==> config.mk <==
export PLATFORM = ihp-sg13g2
export DESIGN_NAME = color_channel_select
export DESIGN_NICKNAME = d
export VERILOG_FILES = /design/src/rtl/color_pkg.sv /design/src/rtl/rgb_to_ycrcb.sv /design/src/rtl/color_channel_select.sv
export SDC_FILE = /design/constraint.sdc
export NUM_CORES = 1
export LEC_CHECK = 0
export ABC_AREA = 1
export BUFFER_PORTS_ARGS = -buffer_cell sg13g2_buf_2
export CAP_MARGIN = 0
export CELL_PAD_IN_SITES_DETAIL_PLACEMENT = 1
export CELL_PAD_IN_SITES_GLOBAL_PLACEMENT = 2
export CORE_ASPECT_RATIO = 1.2
export CORE_MARGIN = 20
export CORE_UTILIZATION = 35
export DETAILED_ROUTE_END_ITERATION = 6
export PLACE_DENSITY = 0.73
export SLEW_MARGIN = 40
export SYNTH_ARGS = -nofsm -noshare
export SYNTH_HDL_FRONTEND = slang
export SYNTH_SLANG_ARGS = --single-unit
==> constraint.sdc <==
create_clock -name clk_in -period 3 [get_ports clk_in]
set_clock_uncertainty 0.1 [all_clocks]
set_input_delay 0.15 -clock clk_in [delete_from_list [all_inputs] [get_ports clk_in]]
set_output_delay 0.15 -clock clk_in [all_outputs]
set_load 0.02 [all_outputs]
==> src/rtl/color_pkg.sv <==
// Shared types and helpers for the colour channel selection path:
// mode encoding, converter depth and channel expansion.
package color_pkg;

   typedef enum logic [2:0] {
      MODE_GRAY   = 3'd0,
      MODE_R      = 3'd1,
      MODE_G      = 3'd2,
      MODE_B      = 3'd3,
      MODE_Y      = 3'd4,
      MODE_CR     = 3'd5,
      MODE_CB     = 3'd6,
      MODE_THRESH = 3'd7
   } mode_e;

   localparam int CONV_LATENCY = 3;

   // Left-justify a narrow colour field into 8 bits, zero-filling the LSBs.
   function automatic logic [7:0] expand_field(input logic [7:0] field, input int bits);
      expand_field = field << (8 - bits);
   endfunction

   function automatic logic [7:0] gray_of(input logic [7:0] r, input logic [7:0] g,
                                          input logic [7:0] b);
      logic [9:0] sum;
      sum     = {2'b00, r} + {2'b00, g} + {2'b00, b};
      gray_of = 8'((sum >> 2) + (sum >> 4) + (sum >> 6));
   endfunction

endpackage

==> src/rtl/rgb_to_ycrcb.sv <==
// Fixed-point RGB to YCrCb converter (full-range BT.601 style weights),
// three registered stages, no reset.
module rgb_to_ycrcb (
   input  logic       clk_in,
   input  logic [7:0] r_in,
   input  logic [7:0] g_in,
   input  logic [7:0] b_in,
   output logic [7:0] y_out,
   output logic [7:0] cr_out,
   output logic [7:0] cb_out
);

   logic [7:0]  r_d, g_d, b_d, r_q, g_q, b_q;
   logic [7:0]  y1_d, cr1_d, cb1_d, y1_q, cr1_q, cb1_q;
   logic [7:0]  y2_d, cr2_d, cb2_d, y2_q, cr2_q, cb2_q;
   logic [15:0] r_w, g_w, b_w;

   // The 32768 offset keeps chroma sums non-negative, so 16-bit wrap-around is exact.
   always_comb begin
      r_d   = r_in;
      g_d   = g_in;
      b_d   = b_in;
      r_w   = {8'd0, r_q};
      g_w   = {8'd0, g_q};
      b_w   = {8'd0, b_q};
      y1_d  = 8'((16'd77 * r_w + 16'd150 * g_w + 16'd29 * b_w) >> 8);
      cr1_d = 8'((16'd32768 + 16'd128 * r_w - 16'd107 * g_w - 16'd21 * b_w) >> 8);
      cb1_d = 8'((16'd32768 + 16'd128 * b_w - 16'd43 * r_w - 16'd85 * g_w) >> 8);
      y2_d  = y1_q;
      cr2_d = cr1_q;
      cb2_d = cb1_q;
   end

   always_ff @(posedge clk_in) begin
      r_q   <= r_d;
      g_q   <= g_d;
      b_q   <= b_d;
      y1_q  <= y1_d;
      cr1_q <= cr1_d;
      cb1_q <= cb1_d;
      y2_q  <= y2_d;
      cr2_q <= cr2_d;
      cb2_q <= cb2_d;
   end

   assign y_out  = y2_q;
   assign cr_out = cr2_q;
   assign cb_out = cb2_q;

endmodule

==> src/rtl/color_channel_select.sv <==
// Per-frame selectable single-channel extraction from packed RGB pixels with
// a fixed LATENCY-cycle alignment of pixel, valid, hcount and vcount.
module color_channel_select
   import color_pkg::*;
#(
   parameter int R_BITS  = 5,
   parameter int G_BITS  = 6,
   parameter int B_BITS  = 5,
   parameter int H_WIDTH = 11,
   parameter int V_WIDTH = 10,
   parameter int LATENCY = 3
) (
   input  logic                             clk_in,
   input  logic                             rst_in,
   input  logic [R_BITS+G_BITS+B_BITS-1:0]  rec_pixel,
   input  logic                             rec_valid,
   input  logic [H_WIDTH-1:0]               rec_hcount,
   input  logic [V_WIDTH-1:0]               rec_vcount,
   input  logic [2:0]                       selector,
   input  logic [7:0]                       threshold_in,
   output logic [7:0]                       result_pixel,
   output logic                             result_valid,
   output logic [H_WIDTH-1:0]               result_hcount,
   output logic [V_WIDTH-1:0]               result_vcount,
   output logic [2:0]                       active_mode
);

   localparam int PIX_BITS = R_BITS + G_BITS + B_BITS;
   localparam int DLY      = LATENCY - CONV_LATENCY;

   logic [7:0]         r8_s, g8_s, b8_s, direct_s;
   logic               frame_start_s;
   mode_e              mode_in_s;
   mode_e              active_mode_d, active_mode_q;
   logic [7:0]         thresh_d, thresh_q;

   logic               valid_d  [LATENCY];
   logic               valid_q  [LATENCY];
   logic [H_WIDTH-1:0] hcount_d [LATENCY];
   logic [H_WIDTH-1:0] hcount_q [LATENCY];
   logic [V_WIDTH-1:0] vcount_d [LATENCY];
   logic [V_WIDTH-1:0] vcount_q [LATENCY];

   mode_e              tag_d    [CONV_LATENCY];
   mode_e              tag_q    [CONV_LATENCY];
   logic [7:0]         direct_d [CONV_LATENCY];
   logic [7:0]         direct_q [CONV_LATENCY];
   logic [7:0]         thr_d    [CONV_LATENCY];
   logic [7:0]         thr_q    [CONV_LATENCY];

   logic [7:0]         y_s, cr_s, cb_s, sel_pixel_s, pix_out_s;

   // The frame-start pixel already uses the newly requested mode and threshold.
   always_comb begin
      r8_s          = expand_field(8'(rec_pixel[PIX_BITS-1 -: R_BITS]), R_BITS);
      g8_s          = expand_field(8'(rec_pixel[B_BITS +: G_BITS]), G_BITS);
      b8_s          = expand_field(8'(rec_pixel[0 +: B_BITS]), B_BITS);
      frame_start_s = rec_valid && (rec_hcount == {H_WIDTH{1'b0}})
                                && (rec_vcount == {V_WIDTH{1'b0}});
      if (frame_start_s) begin
         mode_in_s = mode_e'(selector);
         thresh_d  = threshold_in;
      end else begin
         mode_in_s = active_mode_q;
         thresh_d  = thresh_q;
      end
      active_mode_d = mode_in_s;
      case (mode_in_s)
         MODE_R:    direct_s = r8_s;
         MODE_G:    direct_s = g8_s;
         MODE_B:    direct_s = b8_s;
         MODE_GRAY: direct_s = gray_of(r8_s, g8_s, b8_s);
         default:   direct_s = gray_of(r8_s, g8_s, b8_s);
      endcase
   end

   always_comb begin
      valid_d[0]  = rec_valid;
      hcount_d[0] = rec_hcount;
      vcount_d[0] = rec_vcount;
      for (int k = 1; k < LATENCY; k++) begin
         valid_d[k]  = valid_q[k-1];
         hcount_d[k] = hcount_q[k-1];
         vcount_d[k] = vcount_q[k-1];
      end
      tag_d[0]    = mode_in_s;
      direct_d[0] = direct_s;
      thr_d[0]    = thresh_d;
      for (int k = 1; k < CONV_LATENCY; k++) begin
         tag_d[k]    = tag_q[k-1];
         direct_d[k] = direct_q[k-1];
         thr_d[k]    = thr_q[k-1];
      end
   end

   always_ff @(posedge clk_in) begin
      if (rst_in) begin
         active_mode_q <= MODE_GRAY;
         thresh_q      <= 8'd0;
         for (int k = 0; k < LATENCY; k++) valid_q[k] <= 1'b0;
         for (int k = 0; k < CONV_LATENCY; k++) tag_q[k] <= MODE_GRAY;
      end else begin
         active_mode_q <= active_mode_d;
         thresh_q      <= thresh_d;
         valid_q       <= valid_d;
         tag_q         <= tag_d;
      end
   end

   always_ff @(posedge clk_in) begin
      hcount_q <= hcount_d;
      vcount_q <= vcount_d;
      direct_q <= direct_d;
      thr_q    <= thr_d;
   end

   rgb_to_ycrcb u_conv (
      .clk_in (clk_in),
      .r_in   (r8_s),
      .g_in   (g8_s),
      .b_in   (b8_s),
      .y_out  (y_s),
      .cr_out (cr_s),
      .cb_out (cb_s)
   );

   // Output choice follows the per-pixel tag so a frame never switches mode midway.
   always_comb begin
      case (tag_q[CONV_LATENCY-1])
         MODE_Y:      sel_pixel_s = y_s;
         MODE_CR:     sel_pixel_s = cr_s;
         MODE_CB:     sel_pixel_s = cb_s;
         MODE_THRESH: sel_pixel_s = (y_s >= thr_q[CONV_LATENCY-1]) ? 8'hFF : 8'h00;
         default:     sel_pixel_s = direct_q[CONV_LATENCY-1];
      endcase
   end

   if (DLY == 0) begin : g_no_dly
      assign pix_out_s = sel_pixel_s;
   end else begin : g_dly
      logic [7:0] pix_d [DLY];
      logic [7:0] pix_q [DLY];

      always_comb begin
         pix_d[0] = sel_pixel_s;
         for (int k = 1; k < DLY; k++) pix_d[k] = pix_q[k-1];
      end

      always_ff @(posedge clk_in) begin
         pix_q <= pix_d;
      end

      assign pix_out_s = pix_q[DLY-1];
   end

   // Data stages carry no reset, so outputs are forced to zero whenever valid is low.
   always_comb begin
      if (valid_q[LATENCY-1]) begin
         result_pixel  = pix_out_s;
         result_hcount = hcount_q[LATENCY-1];
         result_vcount = vcount_q[LATENCY-1];
      end else begin
         result_pixel  = 8'd0;
         result_hcount = {H_WIDTH{1'b0}};
         result_vcount = {V_WIDTH{1'b0}};
      end
   end

   assign result_valid = valid_q[LATENCY-1];
   assign active_mode  = active_mode_q;

endmodule

==> results of run 1 <==
## cell type report
class | count | area, µm² | share of cell area [%]
Sequential cell | 195 | 9562 | 38.19
Multi-Input combinational cell | 1020 | 9515 | 38.00
Antenna cell | 1 | 5.443 | 0.02174
Inverter | 171 | 943.5 | 3.768
Tie cell | 195 | 1415 | 5.653
Timing Repair Buffer | 198 | 2076 | 8.290
Clock buffer | 49 | 1504 | 6.008
Clock inverter | 3 | 16.33 | 0.06522
## routing by layer
metal / GRT usage, % / vias up / part of all wire, %
Metal4: 0.1515 / 0 / 1.7
Metal3: 10.87 / 66 / 41
Metal2: 19.01 / 4045 / 58
Metal1: - / 5248 / -
Metal5: 0 / - / 0
## sequential cells by signal, summed over array words and instances (netlist names), 8 cells and up
register       count
u_conv.cb1_q       8
u_conv.cb_out      8
direct_q           8
vcount_d          20
hcount_d          22
hcount_q          11
u_conv.cr_out      8
thresh_q           8
thr_d             16
vcount_q          10
u_conv.y1_q        8
u_conv.y_out       8
u_conv.cr1_q       8
direct_d          16
thr_q              8
## through the flow
stage	total power [W]	cells	instance area (µm²)	hold WS [ns]
6_report	0.008728	1832	25040	0.05317
2_1_floorplan	0.005831	1618	21890	0.08223
4_1_cts	0.008812	1822	24920	0.005680
3_3_place_gp	0.006336	1721	22600	0.08374
5_1_grt	0.009210	1831	25030	0.01380
3_5_place_dp	0.006377	1721	22600	0.08477
## power by group through the flow
stage               Clock [W]  Combinational, W  Sequential, W
global placement            0           0.00193        0.00441
CTS                   0.00242           0.00201        0.00439
finish                0.00236           0.00199        0.00437
global route          0.00252           0.00228        0.00441
floorplan                   0           0.00152        0.00431
detailed placement          0           0.00196        0.00441
## critical path: stages, from the launching register on
cell and delay, ns:
sg13g2_dfrbpq_2 0.25, sg13g2_buf_2 0.15, sg13g2_nor2_1 0.11, sg13g2_a21oi_2 0.13
sg13g2_nand2_2 0.15, sg13g2_xnor2_1 0.16, sg13g2_xnor2_1 0.18, sg13g2_xnor2_1 0.17
sg13g2_inv_1 0.06, sg13g2_nand2b_1 0.06, sg13g2_nand3_1 0.11, sg13g2_nand3_1 0.09
sg13g2_nand2_1 0.08, sg13g2_nand2_1 0.06, sg13g2_inv_1 0.03, sg13g2_a21oi_1 0.10
sg13g2_xnor2_1 0.13, sg13g2_nand3_1 0.14, sg13g2_nand3_1 0.10, sg13g2_nand3_1 0.11
sg13g2_nand2_1 0.06, sg13g2_nand2_1 0.05, sg13g2_nand2_1 0.04
## logic make-up after synthesis
group | count (synthesis) | synth area share, %
flops | 195 | 46.64
compound gates | 164 | 7.739
other cells | 1 | 0.03544
simple gates | 706 | 28.00
xor+xnor | 150 | 10.63
buf+inv | 208 | 6.946
## worst paths after layout
kind	start	end	cells past startpoint
max reg2reg	u_conv.g_q[5]	u_conv.cr1_q[6]	22
min reg2reg	hcount_d[5]	hcount_q[5]	0
max	u_conv.g_q[5]	u_conv.cr1_q[6]	22
min	selector[2]	tag_d[5]	4
## placed cells by master, fill, tap and decap left out, types with 2 or more instances in the layout
| cell | count |
|---|---|
| sg13g2_inv_2 | 4 |
| sg13g2_o21ai_1 | 56 |
| sg13g2_a21oi_2 | 4 |
| sg13g2_dfrbpq_1 | 190 |
| sg13g2_dlygate4sd3_1 | 49 |
| sg13g2_or2_1 | 6 |
| sg13g2_nand2b_1 | 38 |
| sg13g2_a21oi_1 | 71 |
| sg13g2_nor2_1 | 101 |
| sg13g2_xnor2_1 | 98 |
| sg13g2_nor2b_1 | 30 |
| sg13g2_and3_1 | 2 |
| sg13g2_inv_1 | 169 |
| sg13g2_a221oi_1 | 3 |
| sg13g2_nand2b_2 | 3 |
| sg13g2_buf_1 | 53 |
| sg13g2_nand2_1 | 343 |
| sg13g2_a22oi_1 | 24 |
| sg13g2_nand2_2 | 39 |
| sg13g2_buf_16 | 16 |
| sg13g2_a21o_1 | 6 |
| sg13g2_nand3_1 | 91 |
| sg13g2_xor2_1 | 52 |
| sg13g2_tiehi | 195 |
| sg13g2_buf_2 | 94 |
| sg13g2_nor3_1 | 14 |
| sg13g2_dfrbpq_2 | 5 |
| sg13g2_buf_8 | 34 |
| sg13g2_nand3b_1 | 3 |
| sg13g2_nand4_1 | 11 |
| sg13g2_and2_1 | 16 |
| sg13g2_nor4_1 | 5 |
## repair_timing
action / 4_1_cts / 5_1_grt
setup endpoints to repair: 1 / 10
gates resized for setup: 0 / 12
pin swaps: 0 / 5
endpoints found under the hold margin: 63 / 1
setup buffers: 1 / 8
gates cloned: 0 / 0
hold buffers: 48 / 1
==> flow_metrics.py, run 1 <==
metrics = {
    "run_status": {
        "status": "finished, violations left",
        "violations": "fanout limit",
    },
    "route": {
        "dr.pass1.iters": 4,
        "initialDrtViolationCount": 278,
        "route.detailed.drc": 0,
        "routed_wire_length_per_instance_um": 23.95,
        "detailroute.wirelength.metal3_um": 17920,
        "avgViaCountPerCell": 5.109,
        "drt-total-wl_um": 43870,
        "metal4RoutedLength_um": 726,
        "vias": 9359,
        "metal2_length_um": 25230,
        "antenna_violating_nets_post_route": 0,
    },
    "grt": {
        "grt_pass1_vias": 9784,
        "grt_max_degree": 17,
        "grt_first_pass_wirelength_um": 66610,
        "antenna_found_initial": 0,
        "total_routing_resource_utilization_after_global_routing_pct": 7.284,
        "overflow": 0,
    },
    "yosys": {
        "synth.most_common_cell": "sg13g2_nand2_1",
        "syn_area_per_cell_um2": 14.38,
        "yosysSeqAreaShare_pct": 46.64,
        "synthDistinctLibCells": 34,
        "synthTopCellsByCount": "344 x sg13g2_nand2_1, 195 x sg13g2_dfrbpq_1, 166 x sg13g2_inv_1",
        "post_synth_main_area_contributors": "sg13g2_dfrbpq_1 47%, sg13g2_nand2_1 12%, sg13g2_xnor2_1 6.9%",
        "synthCells": 1424,
        "netlist_area_um2": 20480,
        "postSynthRegisterBits": 195,
        "post-synth-top-area-cell": "sg13g2_dfrbpq_1",
        "post-synth-top-area-fraction_pct": 46.64,
        "synth_warnings": 1,
        "primary_ff_master_synth": "sg13g2_dfrbpq_1",
    },
    "pwr": {
        "pwr-share-clk_pct": 27.1,
        "netSwitchingPower_w": 0.002085,
        "internal-power_w": 0.006641,
        "vdd_drop_max_mv": 3.612,
        "p_leak_nw": 1992,
        "pwr_density_cell_nw_per_um2": 348.6,
        "share_comb_of_total_power_pct": 22.8,
        "switching_share_pct": 23.89,
        "seq_power_share_pct": 50.1,
    },
    "flow_run": {
        "max_cap_violations": 0,
    },
    "clocking": {
        "clock_tree.root_cell": "sg13g2_buf_8",
        "clock_latency_ns": 0.38,
        "cts_buffers": 49,
        "clk_buf_depth": 3,
        "clock_sink_count": 195,
        "worst_setup_hold_path_clk_slew_ns": 0.04,
        "htree_levels": 5,
        "tritoncts": "done",
    },
    "sta": {
        "maxClockFrequency_mhz": 365.7,
        "timing_max_transition_violations_final": 0,
        "setup_ws_ns": 0.2655,
        "timing_worst_slew_pin_value_ns": 0.5334,
        "fanout_violations": 1,
        "rsz0062_at_grt": "no",
        "slew-limit-headroom_pct": 78.73,
        "period_share_pct": 91.15,
        "post-route-min-period_ns": 2.734,
        "finalHoldViolations": 0,
        "finalSetupViolCount": 0,
        "setup_total_negative_slack_ns": 0,
    },
    "worst_setup_path": {
        "crit_required_ns": 3.16,
        "critical_path_arrival_ns": 2.89,
        "worst_setup_path_start_kind": "register",
        "setup.worst_path.class": "reg -> reg",
        "timing.reg2reg.setup_slack_ns": 0.27,
        "end_kind": "register",
        "worstPathMaxFanout": 8,
    },
    "layout": {
        "finish.utilization_pct": 43.57,
        "fill_cells": 4118,
        "drive_above_1_share_pct": 11.14,
        "area.growth.synth_to_final_pct": 22.24,
        "fin_nets": 1881,
    },
    "floorplan": {
        "die_height_um": 305.0,
        "fp-row-count": 69,
        "top_level_ports": 84,
        "dieArea_um2": 79550,
        "initial_utilization_pct": 35.64,
        "core-area_um2": 57460,
        "floorplan.die.width_um": 260.8,
        "total_number_of_tap_cells": 0,
    },
    "hold_path": {
        "hold_class": "in -> reg",
    },
    "place": {
        "dp_hpwl_um": 36200,
        "place_congestion": 0.5018,
        "post-place-ws_ns": 0.07565,
        "placement.io_buffers": 83,
    },
}
No activity file was read; power rests on OpenSTA's default activity.
==> run 2: changes to the inputs <==
--- a/config.mk
+++ b/config.mk
@@ -13,8 +13,10 @@
 export CORE_ASPECT_RATIO = 1.2
 export CORE_MARGIN = 20
 export CORE_UTILIZATION = 35
+export CTS_CLUSTER_SIZE = 6
 export DETAILED_ROUTE_END_ITERATION = 6
 export PLACE_DENSITY = 0.73
+export REMOVE_ABC_BUFFERS = 1
 export SLEW_MARGIN = 40
 export SYNTH_ARGS = -nofsm -noshare
 export SYNTH_HDL_FRONTEND = slang
==> run 2 against run 1 <==
The run still ends with fanout limit unresolved; design area grew 0.65%; cell count grew 1.1%; critical path type unchanged; sequential cell count is the same; largest cell class unchanged; power grew 0.65%; critical path depth grew 2; hold slack lost 0.025 ns.
==> flow_metrics.py, run 2 (synthesis gave the netlist of run 1 again) <==
metrics = {
    "place": {
        "detailed_place.area_um2": 22440,
        "dp_hpwl_um": 35420,
        "place_congestion": 0.4961,
        "dpl.cell_count": 1702,
        "placement.io_buffers": 83,
    },
    "floorplan": {
        "fp-row-count": 69,
        "total_number_of_tap_cells": 0,
        "dieArea_um2": 79550,
        "floorplan.die.width_um": 260.8,
        "core-area_um2": 57460,
        "die_height_um": 305.0,
        "initial_utilization_pct": 35.64,
        "top_level_ports": 84,
    },
    "layout": {
        "finish.utilization_pct": 43.85,
        "fin_nets": 1901,
        "most_common_cell_after_layout_fill_and_taps_aside": "sg13g2_nand2_1",
        "layout.cells.most_common_list": "341 x sg13g2_nand2_1, 195 x sg13g2_tiehi, 191 x sg13g2_dfrbpq_1, 168 x sg13g2_inv_1",
        "drive_above_1_share_pct": 11.29,
        "largest_reg_flops": 22,
        "stdcell_area_um2": 25200,
        "fill_cells": 4161,
        "area.growth.synth_to_final_pct": 23.03,
        "stdcell_count": 1853,
    },
    "sta": {
        "rsz0062_at_grt": "yes",
        "slew-limit-headroom_pct": 80.32,
        "maxClockFrequency_mhz": 370.3,
        "period_share_pct": 90.01,
        "timing_worst_slew_pin_value_ns": 0.4934,
        "finalHoldViolations": 0,
        "finalSetupViolCount": 0,
        "fanout_violations": 1,
        "post-route-min-period_ns": 2.700,
        "timing_max_transition_violations_final": 0,
    },
    "clocking": {
        "cts_buffers": 49,
        "htree_levels": 5,
        "clock_sink_count": 195,
        "tritoncts": "done",
        "clock_tree.root_cell": "sg13g2_buf_8",
        "clock_latency_ns": 0.38,
        "clk_buf_depth": 3,
        "worst_setup_hold_path_clk_slew_ns": 0.04,
    },
    "run_status": {
        "status": "finished, violations left",
        "violations": "fanout limit",
    },
    "worst_setup_path": {
        "critical_path_arrival_ns": 2.85,
        "setup.worst_path.class": "reg -> reg",
        "worstReg2RegStart": "u_conv.g_q[4]",
        "end_kind": "register",
        "timing.reg2reg.setup_slack_ns": 0.30,
        "r2r-end": "u_conv.y1_q[4]",
        "crit_required_ns": 3.15,
        "worstPathMaxFanout": 6,
        "worst_setup_path_start_kind": "register",
        "worstRegToRegCells": 24,
    },
    "hold_path": {
        "worst_hold_path.num_cells": 4,
        "worst_hold_startpoint": "selector[2]",
        "hold_class": "in -> reg",
        "hold-path-endpoint": "tag_d[5]",
    },
    "grt": {
        "grt_first_pass_wirelength_um": 65910,
        "antenna_found_initial": 1,
        "total_routing_resource_utilization_after_global_routing_pct": 7.161,
        "overflow": 0,
        "grt_pass1_vias": 9969,
        "grt_max_degree": 17,
    },
    "route": {
        "avgViaCountPerCell": 5.088,
        "initialDrtViolationCount": 258,
        "antenna_violating_nets_post_route": 0,
        "route.detailed.drc": 0,
        "routed_wire_length_per_instance_um": 23.40,
        "dr.pass1.iters": 4,
        "drt-total-wl_um": 43370,
        "vias": 9428,
    },
    "pwr": {
        "p_leak_nw": 1977,
        "pwr_density_cell_nw_per_um2": 348.6,
        "vdd_drop_max_mv": 5.587,
    },
    "flow_run": {
        "max_cap_violations": 0,
    },
}
run 2: how the worst max path moves through the flow:
stage,startpoint,to,slack [ns],cells past startpoint
2_1_floorplan,u_conv.g_q[4],u_conv.y1_q[7],0.60,19
3_3_place_gp,u_conv.g_q[5],u_conv.cb1_q[7],0.12,29
3_5_place_dp,u_conv.g_q[5],u_conv.cb1_q[7],0.08,29
4_1_cts,u_conv.g_q[5],u_conv.cb1_q[7],0.05,29
5_1_grt,u_conv.g_q[5],u_conv.y1_q[6],-0.04,21
6_report,u_conv.g_q[4],u_conv.y1_q[4],0.30,24
run 2: where the power goes:
part	switching, W	total, W	internal [W]
registers	0.000144	0.00437	0.00423
clock network	0.000799	0.00239	0.00159
logic	0.00118	0.00203	0.000846
run 2: final cells by class:
| type | count | area, µm² | area share [%] |
|---|---|---|---|
| Tie cell | 195 | 1415 | 5.616 |
| Clock inverter | 3 | 16.33 | 0.06480 |
| Antenna cell | 2 | 10.89 | 0.04320 |
| Clock buffer | 49 | 1504 | 5.969 |
| Multi-Input combinational cell | 1020 | 9536 | 37.85 |
| Sequential cell | 195 | 9560 | 37.94 |
| Inverter | 171 | 945.3 | 3.751 |
| Timing Repair Buffer | 218 | 2210 | 8.770 |
run 2: what timing repair did:
item,in CTS,in global routing
hold buffers,49,0
hold endpoints to repair,64,0
resized for setup,0,19
setup endpoints to repair,0,13
setup buffers,0,48
run 2: metal layers:
metal | wire, µm | global-route usage, %
Metal2 | 24850 | 18.61
Metal3 | 17650 | 10.86
Metal4 | 872 | 0
Metal5 | 0 | 0
run 2: critical path, cell delays in order, from the launching register on:
cell,delay (ns)
sg13g2_dfrbpq_1,0.24
sg13g2_buf_1,0.18
sg13g2_nand2_1,0.15
sg13g2_inv_1,0.08
sg13g2_nand3_1,0.09
sg13g2_buf_4,0.10
sg13g2_buf_1,0.07
sg13g2_buf_1,0.07
sg13g2_nand3_1,0.06
sg13g2_nand3_1,0.13
sg13g2_nand2_2,0.08
sg13g2_xor2_1,0.15
sg13g2_nor2b_1,0.06
sg13g2_nor2_1,0.11
sg13g2_inv_1,0.06
sg13g2_a21oi_1,0.10
sg13g2_o21ai_1,0.12
sg13g2_nand2_1,0.08
sg13g2_nand3_1,0.10
sg13g2_nand3_1,0.09
sg13g2_buf_1,0.08
sg13g2_buf_1,0.07
sg13g2_buf_1,0.07
sg13g2_nand2_1,0.06
sg13g2_xnor2_1,0.09
run 2: per-stage QoR:
step	worst slack, ns	total power (W)	setup TNS, ns	hold slack, ns
finish	0.2998	0.008785	0	0.02846
global route	-0.03532	0.009291	-0.1197	0.003916
detailed placement	0.07921	0.006346	0	0.08477
global placement	0.1172	0.006310	0	0.08363
CTS	0.05023	0.008798	0	0.02114
floorplan	0.6026	0.005806	0	0.08223
==> run 3: changes to the inputs <==
==> constraint.sdc (replaced) <==
create_clock -name clk_in -period 3 [get_ports clk_in]
set_clock_uncertainty 0.1 [all_clocks]
set_input_delay 0.6 -clock clk_in [delete_from_list [all_inputs] [get_ports clk_in]]
set_output_delay 0.6 -clock clk_in [all_outputs]
set_load 0.02 [all_outputs]
==> run 3 against run 2 <==
The flow still finishes with violations (fanout limit); global-route usage shrank 0.10 points; first-iteration DRC count grew 14%; power shrank 1.0%; critical path type unchanged; sequential power is essentially flat; worst setup slack gained 0.021 ns; combinational power shrank 5%; hold slack gained 0.051 ns; via count shrank 2.3%; critical path depth shrank 1; design area shrank 3.8%; sequential cell count is the same.
==> flow_metrics.py, run 3 (synthesis gave the netlist of run 1 again) <==
metrics = {
    "run_status": {
        "status": "finished, violations left",
        "violations": "fanout limit",
    },
    "route": {
        "initialDrtViolationCount": 294,
        "route.detailed.drc": 0,
        "drt-total-wl_um": 42760,
        "avgViaCountPerCell": 5.159,
        "dr.pass1.iters": 4,
        "antenna_violating_nets_post_route": 0,
        "vias": 9214,
        "routed_wire_length_per_instance_um": 23.94,
    },
    "grt": {
        "antenna_found_initial": 1,
        "grt_max_degree": 17,
        "total_routing_resource_utilization_after_global_routing_pct": 7.059,
        "grt_pass1_vias": 9622,
        "overflow": 0,
        "grt_first_pass_wirelength_um": 64760,
    },
    "worst_setup_path": {
        "path_common_cell": "sg13g2_nand2_1",
        "worst_path_cell_chain": "inv_2 -> a21oi_1 -> nand2_2 -> buf_1 -> xnor2_1 -> buf_1 -> nor2_1 -> nand3_1 -> nand2_1 -> xor2_1 -> nand3_1 -> nand2_1 -> nand2_1 -> nand2_1 -> nand2_1 -> nand2_1 -> nand2_1 -> nand2_2 -> nand2_1 -> nand2_2 -> nand2_1 -> nand2_2 -> xor2_1",
        "worst-path-buf-inv": 3,
        "cpPeakStageDelay_ns": 0.25,
        "worstPathMaxFanout": 8,
        "worstReg2RegStart": "u_conv.g_q[7]",
        "critical_path.slowest_cell": "sg13g2_dfrbpq_2",
        "worst_setup_path_start_kind": "register",
        "r2r-end": "u_conv.cb1_q[6]",
        "cpLargestDelayFamily": "simple AND/OR/NAND/NOR gates",
        "setup.worst_path.class": "reg -> reg",
        "timing.reg2reg.setup_slack_ns": 0.32,
        "crit_required_ns": 3.14,
        "end_kind": "register",
        "critical_path_arrival_ns": 2.82,
        "worstRegToRegCells": 23,
    },
    "sta": {
        "fin_worst_hold_slack_ns": 0.07923,
        "setup_ws_ns": 0.3204,
        "period_share_pct": 89.32,
        "timing_max_transition_violations_final": 0,
        "maxClockFrequency_mhz": 373.2,
        "finalHoldViolations": 0,
        "slew-limit-headroom_pct": 81.39,
        "timing_worst_slew_pin_value_ns": 0.4667,
        "post-route-min-period_ns": 2.680,
        "finalSetupViolCount": 0,
        "fanout_violations": 1,
    },
    "clocking": {
        "clock_sink_count": 195,
        "clk_buf_depth": 3,
        "clock_latency_ns": 0.39,
        "cts_buffers": 49,
        "tritoncts": "done",
        "clock_tree.root_cell": "sg13g2_buf_8",
        "worst_setup_hold_path_clk_slew_ns": 0.03,
        "htree_levels": 5,
    },
    "floorplan": {
        "die_height_um": 305.0,
        "floorplan.die.width_um": 260.8,
        "initial_utilization_pct": 35.64,
        "core-area_um2": 57460,
        "dieArea_um2": 79550,
        "total_number_of_tap_cells": 0,
        "fp-row-count": 69,
        "top_level_ports": 84,
    },
    "place": {
        "placement.io_buffers": 83,
        "place_congestion": 0.4948,
        "detailed_place.area_um2": 22580,
        "dpl.cell_count": 1721,
        "post-place-ws_ns": 0.1061,
        "dp_hpwl_um": 35950,
    },
    "layout": {
        "drive_above_1_share_pct": 11.20,
        "fill_cells": 4179,
        "most_common_cell_after_layout_fill_and_taps_aside": "sg13g2_nand2_1",
        "fin_nets": 1835,
        "stdcell_count": 1786,
        "area.growth.synth_to_final_pct": 18.34,
        "stdcell_area_um2": 24240,
        "largest_reg_flops": 22,
        "layout.cells.most_common_list": "341 x sg13g2_nand2_1, 195 x sg13g2_tiehi, 190 x sg13g2_dfrbpq_1, 169 x sg13g2_inv_1, 101 x sg13g2_nor2_1",
    },
    "hold_path": {
        "hold_class": "reg -> reg",
        "hold-path-endpoint": "u_conv.cb_out[5]",
        "worst_hold_path.num_cells": 0,
        "worst_hold_startpoint": "u_conv.cb1_q[5]",
    },
    "pwr": {
        "total_power_w": 0.008693,
        "pwr_density_cell_nw_per_um2": 358.7,
        "vdd_drop_max_mv": 6.980,
        "p_leak_nw": 2027,
    },
    "flow_run": {
        "max_cap_violations": 0,
    },
}
[run 3: how the worst max path moves through the flow]
stage	cells past startpoint	slack, ns	to	startpoint
floorplan	19	0.51	direct_d[14]	rec_pixel[1]
global placement	23	0.12	u_conv.y1_q[7]	u_conv.b_q[7]
detailed placement	24	0.11	direct_d[15]	rec_pixel[8]
CTS	22	0.10	u_conv.cr1_q[6]	u_conv.g_q[2]
global route	25	-0.04	u_conv.cb1_q[7]	u_conv.g_q[6]
finish	23	0.32	u_conv.cb1_q[6]	u_conv.g_q[7]
[run 3: what timing repair did]
action | in CTS | in global routing
gates resized for setup | 0 | 14
endpoints found under the setup margin | 0 | 9
endpoints found under the hold margin | 0 | 0
setup buffers | 0 | 12
hold buffers | 0 | 0
[run 3: layout make-up]
class	instances	area (µm²)	share of cell area, %
Antenna cell	1	5.443	0.02246
Inverter	171	947.1	3.908
Timing Repair Buffer	152	1266	5.225
Multi-Input combinational cell	1020	9520	39.28
Sequential cell	195	9562	39.45
Tie cell	195	1415	5.839
Clock inverter	3	16.33	0.06738
Clock buffer	49	1504	6.206
[run 3: per-stage QoR]
stage	TNS, ns	utilization (%)
6_report	0	42.18
5_1_grt	-0.07705	42.17
4_1_cts	0	41.94
3_5_place_dp	0	39.30
3_3_place_gp	0	39.30
2_1_floorplan	0	-
[run 3: report_power, final]
part,internal [W],total (W),switching (W)
clock network,0.00159,0.00238,0.000788
logic,0.000783,0.00193,0.00114
registers,0.00423,0.00439,0.000159
[run 3: worst register-to-register path: cells and delay by family, from the launching register on]
kind            cells  stage delay (ns)
flops               1             0.25
buf+inv             3             0.33
simple gates       16             1.26
xor+xnor            3             0.44
compound gates      1             0.14
[run 3: routing by layer]
metal,wire length (µm),track usage [%]
Metal2,24410,18.33
Metal3,17740,10.72
Metal4,604,0
Metal5,0,0
